**src/rtl/poly_mod_sub_seq.sv**
```systemverilog
// Streams out[i] = (A[i] - B[i]) mod q over a polynomial held in 1-cycle-latency RAMs,
// writing results through a 2-entry buffer to a destination port that may stall.
module poly_mod_sub_seq #(
  parameter int BIT_WIDTH  = 54,
  parameter int ADDR_WIDTH = 10
) (
  input  logic                  clk,
  input  logic                  rst,
  input  logic                  start,
  input  logic [ADDR_WIDTH:0]   len,
  input  logic [ADDR_WIDTH-1:0] src_base,
  input  logic [ADDR_WIDTH-1:0] dst_base,
  input  logic [BIT_WIDTH-1:0]  q,
  output logic                  busy,
  output logic                  done,
  output logic                  rd_en,
  output logic [ADDR_WIDTH-1:0] rd_addr,
  input  logic [BIT_WIDTH-1:0]  a_rdata,
  input  logic [BIT_WIDTH-1:0]  b_rdata,
  output logic                  wr_en,
  output logic [ADDR_WIDTH-1:0] wr_addr,
  output logic [BIT_WIDTH-1:0]  wr_data,
  input  logic                  wr_ready
);

  typedef enum logic [2:0] {
    S_IDLE,
    S_ZERO,
    S_RUN,
    S_DRAIN,
    S_FIN
  } state_t;

  localparam logic [ADDR_WIDTH:0]   LenOne  = {{ADDR_WIDTH{1'b0}}, 1'b1};
  localparam logic [ADDR_WIDTH-1:0] AddrOne = {{(ADDR_WIDTH-1){1'b0}}, 1'b1};

  state_t                r_state;
  state_t                w_next;
  logic [ADDR_WIDTH:0]   r_remaining;
  logic [ADDR_WIDTH-1:0] r_rdAddr;
  logic [ADDR_WIDTH-1:0] r_wrAddr;
  logic [BIT_WIDTH-1:0]  r_q;
  logic [1:0]            r_credits;
  logic                  r_inFlight;
  logic [BIT_WIDTH-1:0]  r_fifo [2];
  logic                  r_head;
  logic                  r_tail;
  logic [1:0]            r_count;

  logic                  w_xfer;
  logic                  w_rdEn;
  logic                  w_launch;
  logic [BIT_WIDTH-1:0]  w_diff;
  logic [BIT_WIDTH-1:0]  w_result;
  logic [1:0]            w_creditsNext;

  assign w_xfer   = wr_en & wr_ready;
  assign w_rdEn   = (r_state == S_RUN) && ((r_credits != 2'd0) || w_xfer);
  assign w_launch = (r_state == S_IDLE) && start;

  // Operands are already reduced below q, so a single conditional add of q suffices.
  assign w_diff   = a_rdata - b_rdata;
  assign w_result = (a_rdata >= b_rdata) ? w_diff : w_diff + r_q;

  // Credits track results issued but not yet written; back at 2 means nothing left in flight.
  assign w_creditsNext = r_credits - {1'b0, w_rdEn} + {1'b0, w_xfer};

  assign busy    = (r_state == S_RUN) || (r_state == S_DRAIN);
  assign done    = (r_state == S_FIN);
  assign rd_en   = w_rdEn;
  assign rd_addr = r_rdAddr;
  assign wr_en   = (r_count != 2'd0);
  assign wr_addr = r_wrAddr;
  assign wr_data = r_fifo[r_head];

  always_comb begin
    w_next = r_state;
    case (r_state)
      S_IDLE:  if (start) w_next = (len == '0) ? S_ZERO : S_RUN;
      S_ZERO:  w_next = S_FIN;
      S_RUN:   if (w_rdEn && (r_remaining == LenOne)) w_next = S_DRAIN;
      S_DRAIN: if (w_creditsNext == 2'd2) w_next = S_FIN;
      S_FIN:   w_next = S_IDLE;
      default: w_next = S_IDLE;
    endcase
  end

  always_ff @(posedge clk or posedge rst) begin
    if (rst) begin
      r_state     <= S_IDLE;
      r_remaining <= '0;
      r_rdAddr    <= '0;
      r_wrAddr    <= '0;
      r_q         <= '0;
      r_credits   <= 2'd0;
      r_inFlight  <= 1'b0;
    end else begin
      r_state    <= w_next;
      r_inFlight <= w_rdEn;
      if (w_launch) begin
        r_remaining <= len;
        r_rdAddr    <= src_base;
        r_wrAddr    <= dst_base;
        r_q         <= q;
        r_credits   <= 2'd2;
      end else begin
        r_credits <= w_creditsNext;
        if (w_rdEn) begin
          r_remaining <= r_remaining - LenOne;
          r_rdAddr    <= r_rdAddr + AddrOne;
        end
        if (w_xfer) r_wrAddr <= r_wrAddr + AddrOne;
      end
    end
  end

  // Read data is only valid the cycle after rd_en, so it is captured from r_inFlight.
  always_ff @(posedge clk or posedge rst) begin
    if (rst) begin
      r_fifo[0] <= '0;
      r_fifo[1] <= '0;
      r_head    <= 1'b0;
      r_tail    <= 1'b0;
      r_count   <= 2'd0;
    end else begin
      if (r_inFlight) begin
        r_fifo[r_tail] <= w_result;
        r_tail         <= ~r_tail;
      end
      if (w_xfer) r_head <= ~r_head;
      r_count <= r_count + {1'b0, r_inFlight} - {1'b0, w_xfer};
    end
  end

endmodule
```
**config.mk**
```make
export PLATFORM = ihp-sg13g2
export DESIGN_NAME = poly_mod_sub_seq
export DESIGN_NICKNAME = d
export VERILOG_FILES = /design/src/rtl/poly_mod_sub_seq.sv
export SDC_FILE = /design/constraint.sdc
export NUM_CORES = 1
export LEC_CHECK = 0
export ABC_AREA = 1
export BUFFER_PORTS_ARGS = -buffer_cell sg13g2_buf_4
export CAP_MARGIN = 30
export CORE_MARGIN = 35
export CORE_UTILIZATION = 45
export CTS_CLUSTER_DIAMETER = 200
export DETAILED_ROUTE_END_ITERATION = 12
export GPL_TIMING_DRIVEN = 0
export PLACE_DENSITY = 0.66
export SYNTH_ARGS = -nofsm -noshare
export SYNTH_HDL_FRONTEND = slang
export SYNTH_SLANG_ARGS = --single-unit
```
**constraint.sdc**
```tcl
create_clock -name clk -period 7.07 [get_ports clk]
set_clock_uncertainty 0.15 [all_clocks]
set_input_delay 2.121 -clock clk [delete_from_list [all_inputs] [get_ports clk]]
set_output_delay 2.121 -clock clk [all_outputs]
set_load 0.02 [all_outputs]
```
==> flow_summary_export.csv, run 1 <==
group,metric,value,unit
status,status,"completed",
finish,fin_nets,2763,
sta,final.min_clock_period,6.27,ns
floorplan,die_w,316,um
setup_path,ff2ff_setup_slack,3.25,ns
detailed_routing,dr.pass1.iters,4,
pwr,p_leak,1.84,uW
logic_synthesis,synth_area_per_cell,12.6,um2
place,dpl.hpwl,60800,um
setup_path,arrival,6.29,ns
detailed_routing,vias_per_cell,5.71,
sta,setup-tns-final,0,ns
logic_synthesis,synth_cell_types,34,
setup_path,timing.critical_path.fanout_max,8,
floorplan,start_util,45.9,%
global_routing,grt_pass1_vias,15000,
setup_path,rr_endpoint,"r_fifo[51]$_DFFE_PP0P_",
detailed_routing,route.metal4.wl,1140,um
pwr,powerDensity,189,nW/um2
sta,grt_setup_unrepaired,"no",
sta,final_hold_viol_count,0,
logic_synthesis,ys.flop_type,"dfrbpq_1",
floorplan,nWellTaps,0,
global_routing,grt_use_total,9.18,%
min_path,worstHoldPathCells,1,
finish,syn_to_final_growth,22.4,%
finish,fin_util,56.2,%
setup_path,crit_required,7.09,ns
clocking,ctsLongestPathBuffers,3,
finish,fin_cells,2567,
setup_path,slowest_delay,0.28,ns
logic_synthesis,syn-cell-area,27300,um2
place,gp_congestion,0.557,
detailed_routing,ant_nets,0,
sta,final.period_utilization,88.7,%
detailed_routing,wl_metal3,32400,um
logic_synthesis,synth_cells,2162,
place,pre_cts_slack,0.471,ns
clocking,clock_latency,0.31,ns
logic_synthesis,ys_seq_elements,203,
floorplan,ios,275,
clocking,holdBufCountCts,0,
floorplan,die_area,100000,um2
place,place_area,32000,um2
detailed_routing,wirelength_metal2,37700,um
flow_run,cap_violations,0,
detailed_routing,drt_iter0_markers,704,
sta,worst_pin_slew,0.410,ns
pwr,ir_worst_vdd,0.00387,V
floorplan,row_count,64,
min_path,hold_end,"r_state[2]$_DFFE_PP0P_",
finish,drive_gt1_share,20.7,%
clocking,htreeDepth,2,
sta,finalMaxSlewViolations,0,
finish,final_common_cell,"nor2_1",
clocking,cts_tree,"built",
sta,fmax,0.160,GHz
clocking,cts_buffers,31,
setup_path,r2r_start,"r_q[0]$_DFFE_PP0P_",
sta,fin_ws,0.801,ns
setup_path,setup.worst_path.class,"in2reg",
clocking,clkSinkCount,203,
setup_path,path_common_cell,"nand2_2",
finish,diodes,0,
clocking,cts_setup_buffers,0,
global_routing,antenna_found_initial,0,
clocking,clk_pin_slew,0.03,ns
logic_synthesis,yosysWarnings,1,
detailed_routing,vias,14700,
sta,drv_fanout,0,
floorplan,coreArea,59500,um2
setup_path,start_kind,"input pin",
setup_path,cpMaxStageDelayCell,"buf_1",
global_routing,grt_overflow,0,
global_routing,grt_pass1_wl,106000,um
finish,layout_common_cells,"nor2_1 (335), nand2_1 (311), inv_1 (302)",
sta,setup_viol,0,
place,place_inst,2533,
setup_path,r2r_cells,51,
detailed_routing,routed_wirelength,71300,um
min_path,hold_start,"r_state[2]$_DFFE_PP0P_",
clocking,postCtsResizedCells,0,
floorplan,die_y,316,um
place,portBuffers,274,
logic_synthesis,ys_seq_area_share,36.4,%
finish,design_area,33400,um2
clocking,cts-root-buf,"buf_8",
setup_path,cp-end-kind,"register",
min_path,hp-class,"reg2reg",
detailed_routing,routedWlPerCell,27.8,um
sta,slew_headroom,83.7,%
global_routing,grt_start_max_net_pins,9,
detailed_routing,drc_errors,0,
logic_synthesis,synth_nets,2359,
==> worst max-delay path by stage <==
stage,startpoint,end,slack (ns),cells after the start
3_5_place_dp,a_rdata[1],r_fifo[66]$_DFFE_PP0P_,0.47,52
4_1_cts,a_rdata[1],r_fifo[66]$_DFFE_PP0P_,0.80,52
3_3_place_gp,rst,r_fifo[55]$_DFFE_PP0P_,-0.42,2
6_report,a_rdata[1],r_fifo[66]$_DFFE_PP0P_,0.80,52
2_1_floorplan,rst,r_count[0]$_DFF_PP0_,1.15,1
5_1_grt,a_rdata[1],r_fifo[66]$_DFFE_PP0P_,0.35,52
==> through the flow <==
step	power [uW]	hold slack, ns
CTS	6330	0.125
finish	6300	0.126
floorplan	4330	0.0983
global route	6690	0.139
detailed placement	5320	0.117
global placement	5210	0.115
==> cells in the mapped netlist (27+ instances only) <==
cell type	number	area share [%]
xnor2_1	75	4.0
inv_1	302	6.0
xor2_1	29	1.5
nand2_2	155	6.2
dfrbpq_1	203	36
a21oi_1	219	7.3
nand2b_1	27	0.90
nor2b_1	30	1.0
o21ai_1	131	4.4
mux2_1	60	4.0
buf_1	54	1.4
nor2_1	335	8.9
nand2_1	311	8.3
nand3_1	75	2.5
==> where the power goes <==
part           internal [uW]  switching, uW
Clock                    644            350
Sequential              2280            172
Combinational           1210           1650
Total                   4130           2170
==> critical path, delay by kind of cell <==
kind,cells,cell delay [ns]
buffers and inverters,7,1.00
AOI/OAI and AO/OA,3,0.38
and+or+nand+nor,42,2.76
==> layout make-up <==
type                            count  area, um2
Fill cell                        3408      26000
Multi-Input combinational cell   1572      14800
Sequential cell                   203       9940
Timing Repair Buffer              371       4680
Inverter                          316       1760
Clock buffer                       34       1430
Buffer                             71        798
==> flip-flops by register name, summed over array words and instances (netlist names), 2 cells and up <==
signal	cells
r_count	2
r_credits	2
r_fifo	108
r_q	54
r_remaining	11
r_state	3
rd_addr	10
wr_addr	10
==> per-layer routing <==
metal	share of wire, %	GRT usage (%)
Metal2	53	22.3
Metal5	0	0
Metal3	46	15.1
Metal4	1.6	0.00853
==> cells by family after synthesis <==
logic type	synth area share (%)
and+or+nand+nor	31.1
AOI/OAI and AO/OA	13.6
buffers and inverters	9.37
DFF	36.4
xor gates and xnor gates	5.53
muxes	3.99
(Power assumes the default switching activity.)
==> run 2, diff against run 1 <==
ABC_AREA = unset   (was 1)
PLACE_DENSITY = unset   (was 0.66)
REMOVE_ABC_BUFFERS = 1   (was unset)
==> run 2 against run 1 <==
Net effect: sequential power up 6%; area after synthesis up 21%; flip-flop and latch count unchanged; die area up 17%; cell area up 11%; clock power about the same; setup slack worse by 0.36 ns; sequential share of layout area down 2.9 points; largest cell class unchanged; highest routed layer unchanged.
==> flow_summary_export.csv, run 2 <==
group,metric,value,unit
finish,largest_register,"r_fifo",
detailed_routing,dr.pass1.iters,5,
finish,drive_gt1_share,12.4,%
logic_synthesis,synth_area_per_cell,12.9,um2
detailed_routing,drc_errors,0,
finish,diodes,0,
setup_path,worst-path-stages,25,
setup_path,start_kind,"input pin",
finish,fill_cells,4268,
logic_synthesis,synth-simple-area-share,28.8,%
place,pre_cts_slack,-0.416,ns
min_path,worstHoldPathCells,2,
logic_synthesis,synth_common_cells,"nand2_1 (322), o21ai_1 (298), dfrbpq_1 (203), buf_1 (201), nor2_1 (153)",
finish,design_area,37000,um2
logic_synthesis,synth_cell_types,36,
detailed_routing,vias,17900,
logic_synthesis,synth_top_area_cell,"dfrbpq_1",
setup_path,r2r_start,"r_q[0]$_DFFE_PP0P_",
logic_synthesis,ys_seq_area_share,30.0,%
global_routing,grt_overflow,0,
sta,slew_headroom,76.1,%
global_routing,grt_use_total,9.09,%
pwr,powerDensity,176,nW/um2
place,portBuffers,274,
setup_path,rr_endpoint,"r_fifo[107]$_DFFE_PP0P_",
setup_path,r2r_cells,21,
sta,grt_setup_unrepaired,"no",
finish,syn_to_final_growth,11.6,%
logic_synthesis,synth_cells,2563,
setup_path,slowest_delay,0.44,ns
detailed_routing,routed_wirelength,84900,um
logic_synthesis,synthTopCellsByArea,"dfrbpq_1 (30%), o21ai_1 (8.2%), nand2_1 (7.1%)",
min_path,hold_end,"r_fifo[22]$_DFFE_PP0P_",
clocking,clkSinkCount,203,
sta,finalMaxSlewViolations,0,
floorplan,die_area,117000,um2
setup_path,cpMaxStageDelayCell,"nand3_1",
logic_synthesis,synth_comb_area_leader,"simple AND/OR/NAND/NOR gates",
detailed_routing,routedWlPerCell,31.3,um
pwr,ir_worst_vdd,0.00521,V
floorplan,nWellTaps,0,
logic_synthesis,synth_top_area_share,30.0,%
finish,fin_util,50.8,%
place,gp_congestion,0.526,
logic_synthesis,ys_seq_elements,203,
clocking,cts_tree,"built",
floorplan,die_w,341,um
global_routing,antenna_found_initial,0,
clocking,cts-root-buf,"buf_8",
sta,whs,0.129,ns
min_path,hp-class,"reg2reg",
logic_synthesis,ys.flop_type,"dfrbpq_1",
clocking,holdBufCountCts,0,
floorplan,ios,275,
finish,final_common_cell,"nand2_1",
place,place_area,35500,um2
setup_path,path_common_cell,"buf_1",
detailed_routing,drt_iter0_markers,884,
clocking,clock_latency,0.32,ns
clocking,cts_buffers,31,
logic_synthesis,syn-cell-area,33100,um2
global_routing,grt_pass1_vias,17500,
sta,worst_pin_slew,0.599,ns
clocking,htreeDepth,2,
sta,final_hold_viol_count,0,
floorplan,start_util,45.5,%
sta,setup_viol,0,
setup_path,critPathBufInv,5,
finish,reg_top3,"r_fifo (108), r_q (54), r_remaining (11)",
pwr,p_leak,2.46,uW
sta,fin_ws,0.445,ns
sta,drv_fanout,0,
setup_path,critical-path-top-delay-family,"simple AND/OR/NAND/NOR gates",
setup_path,ff2ff_setup_slack,2.82,ns
finish,fin_nets,2911,
finish,largest_reg_flops,108,
logic_synthesis,synth_xor_area_share,8.54,%
detailed_routing,vias_per_cell,6.59,
floorplan,row_count,71,
floorplan,die_y,341,um
logic_synthesis,muxShareOfSynthArea,4.98,%
global_routing,grt_start_max_net_pins,9,
min_path,hold_start,"r_fifo[22]$_DFFE_PP0P_",
flow_run,cap_violations,0,
setup_path,timing.critical_path.fanout_max,8,
setup_path,crit_required,7.09,ns
setup_path,setup.worst_path.class,"in2reg",
place,dpl.hpwl,71000,um
setup_path,cp-end-kind,"register",
logic_synthesis,yosysMostFrequentCell,"nand2_1",
sta,fmax,0.151,GHz
logic_synthesis,synth-compound-area-share,17.9,%
sta,final.min_clock_period,6.63,ns
logic_synthesis,yosysWarnings,1,
pwr,p_total,6530,uW
sta,final.period_utilization,93.7,%
finish,layout_common_cells,"nand2_1 (322), o21ai_1 (298), buf_4 (276)",
setup_path,arrival,6.65,ns
status,status,"completed",
global_routing,grt_pass1_wl,126000,um
clocking,clk_pin_slew,0.03,ns
detailed_routing,ant_nets,0,
floorplan,coreArea,72800,um2
clocking,ctsLongestPathBuffers,3,
[run 2: cell families (layout without fill, tap and decap cells)]
logic type	after synthesis	in the layout
AO/OA/AOI/OAI	584	584
buffers and inverters	414	566
AND/OR/NAND/NOR	1076	1076
multiplexers	91	91
XOR/XNOR	195	195
flip-flops	203	203
[run 2: worst max path at each step]
stage	startpoint	end	slack, ns
after detailed placement	b_rdata[8]	r_fifo[55]$_DFFE_PP0P_	-0.42
after global placement	rst	r_fifo[81]$_DFFE_PP0P_	-0.48
after CTS	a_rdata[31]	r_fifo[40]$_DFFE_PP0P_	0.26
after floorplan	rst	r_count[0]$_DFF_PP0_	1.15
after global routing	a_rdata[5]	r_fifo[107]$_DFFE_PP0P_	0.04
final	a_rdata[31]	r_fifo[40]$_DFFE_PP0P_	0.44
[run 2: layout make-up]
cell class / instances / area, um2 / area share, %
clock buffers: 34 / 1430 / 3.88
repair buffers: 418 / 5040 / 13.6
inverters: 114 / 622 / 1.68
flip-flops and latches: 203 / 9940 / 26.9
multi-input cells: 1946 / 20000 / 53.9
[run 2: through the flow]
stage / instances / TNS, ns
after global routing: 2715 / 0
final: 2715 / 0
after floorplan: 2263 / 0
after detailed placement: 2676 / -9.97
after CTS: 2712 / 0
after global placement: 2537 / -95.04
[run 2: power breakdown]
group | internal, uW | switching [uW]
Clock | 644 | 364
Combinational | 1280 | 1650
Sequential | 2330 | 259
Total | 4250 | 2270
[run 2: worst min-delay path, cell delays in order (launching register included)]
cell	delay (ns)
dfrbpq_1	0.17
nand2_1	0.03
o21ai_1	0.04
[run 2: timing repair]
item,CTS,global route
hold endpoints to repair,0,0
gates resized for setup,0,0
pin swaps,1,2
cloned,0,0
endpoints found under the setup margin,6,41
setup buffers,2,3
[run 2: per-layer routing]
metal / global-route usage (%) / wire length, um / up-vias
Metal1: - / - / 9122
Metal3: 14.3 / 36400 / 516
Metal5: 0 / 0 / -
Metal2: 22.8 / 44900 / 8256
Metal4: 0.118 / 3550 / 0
==> run 3, diff against run 2 <==
CELL_PAD_IN_SITES_DETAIL_PLACEMENT = 2   (was unset)
CELL_PAD_IN_SITES_GLOBAL_PLACEMENT = 2   (was unset)
CORE_UTILIZATION = 37   (was 45)
PLACE_DENSITY_LB_ADDON = 0.1   (was unset)
==> run 3 against run 2 <==
Net effect: non-clock buffer count increased by 7; final cell count rose by 0.26%; via count decreased by 0.13%; die area grew 17%; setup slack worse by 0.031 ns; clock power rose by 7%; cell area grew 0.47%; sequential share of layout area down 0.12 points; first-iteration DRC count is 6.0% lower; flip-flop and latch count stayed put; total power grew 2.8%; largest cell class unchanged; largest power group unchanged; highest routed layer unchanged.
==> flow_summary_export.csv, run 3 (synthesis results as in run 2) <==
group,metric,value,unit
sta,finalMaxSlewViolations,0,
floorplan,nWellTaps,0,
finish,fin_nets,2918,
clocking,htreeDepth,2,
setup_path,critPathBufInv,6,
clocking,holdBufCountCts,0,
status,status,"completed",
detailed_routing,dr.pass1.iters,6,
place,dpl.hpwl,81600,um
global_routing,grt_overflow,0,
sta,whs,0.131,ns
clocking,clock_latency,0.26,ns
floorplan,die_w,369,um
finish,final_common_cell,"nand2_1",
finish,syn_to_final_growth,12.2,%
setup_path,crit_start,"b_rdata[1]",
sta,final.period_utilization,94.2,%
finish,largest_reg_flops,108,
sta,setup-tns-final,0,ns
setup_path,slowest_delay,0.31,ns
global_routing,grt_pass1_vias,19400,
setup_path,start_kind,"input pin",
finish,drive_gt1_share,12.6,%
place,portBuffers,274,
detailed_routing,vias,17900,
finish,fill_cells,6066,
finish,reg_top3,"r_fifo (108), r_q (54), r_remaining (11)",
global_routing,grt_start_max_net_pins,9,
setup_path,timing.critical_path.fanout_max,8,
floorplan,coreArea,88200,um2
floorplan,start_util,37.6,%
sta,final.min_clock_period,6.66,ns
clocking,clkSinkCount,203,
floorplan,ios,275,
clocking,ctsLongestPathBuffers,3,
place,place_area,35500,um2
global_routing,grt_use_total,8.93,%
pwr,ir_worst_vdd,0.00529,V
detailed_routing,drt_iter0_markers,831,
detailed_routing,drc_errors,0,
setup_path,cp-end-kind,"register",
clocking,postCtsResizedCells,0,
pwr,powerDensity,180,nW/um2
clocking,clk_pin_slew,0.02,ns
finish,design_area,37200,um2
min_path,hp-class,"reg2reg",
sta,drv_fanout,0,
pwr,p_leak,3.32,uW
setup_path,crit_required,7.04,ns
finish,largest_register,"r_fifo",
floorplan,die_y,369,um
setup_path,cpMaxStageDelayCell,"a221oi_1",
detailed_routing,routed_wirelength,97300,um
finish,diodes,0,
min_path,hold_start,"r_fifo[72]$_DFFE_PP0P_",
floorplan,die_area,136000,um2
detailed_routing,routedWlPerCell,35.7,um
sta,slew_headroom,75.5,%
detailed_routing,ant_nets,0,
setup_path,setup.worst_path.class,"in2reg",
floorplan,row_count,78,
setup_path,r2r_start,"r_q[0]$_DFFE_PP0P_",
setup_path,arrival,6.63,ns
sta,fmax,0.150,GHz
sta,setup_viol,0,
sta,grt_setup_unrepaired,"no",
global_routing,grt_pass1_wl,145000,um
global_routing,antenna_found_initial,0,
detailed_routing,vias_per_cell,6.57,
sta,worst_pin_slew,0.613,ns
place,gp_congestion,0.526,
sta,final_hold_viol_count,0,
setup_path,critical-path-top-delay-family,"compound AO/OA/AOI/OAI gates",
finish,layout_common_cells,"nand2_1 (322), o21ai_1 (298), buf_4 (277)",
clocking,cts-root-buf,"buf_16",
flow_run,cap_violations,0,
clocking,cts_buffers,31,
clocking,cts_tree,"built",
==> run 3: timing repair <==
action,in CTS,in global routing
pin swaps,2,4
setup buffers,4,12
setup endpoints to repair,73,85
gates cloned,0,0
==> run 3: cell type report <==
cell class | instances | area, um2 | share of cell area, %
clock buffers | 34 | 1540 | 4.15
inverters | 114 | 622 | 1.67
multi-input cells | 1946 | 20000 | 53.7
flip-flops and latches | 203 | 9940 | 26.8
repair buffers | 425 | 5100 | 13.7
==> run 3: stage by stage <==
step | power (uW) | setup slack, ns | cells | utilization, %
detailed placement | 5640 | -0.673 | 2672 | 40.2
finish | 6710 | 0.413 | 2722 | 42.1
floorplan | 4500 | 1.15 | 2263 | -
global placement | 5580 | -0.762 | 2537 | 39.1
CTS | 6750 | 0.0482 | 2710 | 42.0
global route | 7140 | 0.0519 | 2722 | 42.1
==> run 3: path summary, 6_finish.rpt <==
| check | end | slack [ns] | cells past startpoint |
|---|---|---|---|
| worst max register to register | r_fifo[40]$_DFFE_PP0P_ | 2.87 | 22 |
| worst min-delay path | r_fifo[72]$_DFFE_PP0P_ | 0.13 | 2 |
| max in group asynchronous | r_fifo[24]$_DFFE_PP0P_ | 3.52 | 7 |
| worst min register to register | r_fifo[72]$_DFFE_PP0P_ | 0.13 | 2 |
| worst max-delay path | r_fifo[104]$_DFFE_PP0P_ | 0.41 | 27 |
| min in group asynchronous | wr_addr[2]$_DFFE_PP0P_ | 2.34 | 4 |
==> run 3: report_power, final <==
group | switching, uW | internal (uW)
logic | 1740 | 1280
clock network | 377 | 699
registers | 275 | 2330
total | 2390 | 4320
==> run 3: tightest hold or removal path: cells and delay by family (launching register included) <==
family	cells	cell delay [ns]
flops	1	0.17
compound gates	1	0.04
simple gates	1	0.03
==> run 3: per-layer routing <==
layer / GRT usage, % / wire length (um) / vias up
Metal1: - / - / 9137
Metal2: 22.2 / 53500 / 8520
Metal3: 14.3 / 42600 / 213
Metal4: 0.00910 / 1150 / 0
Metal5: 0 / 0 / -
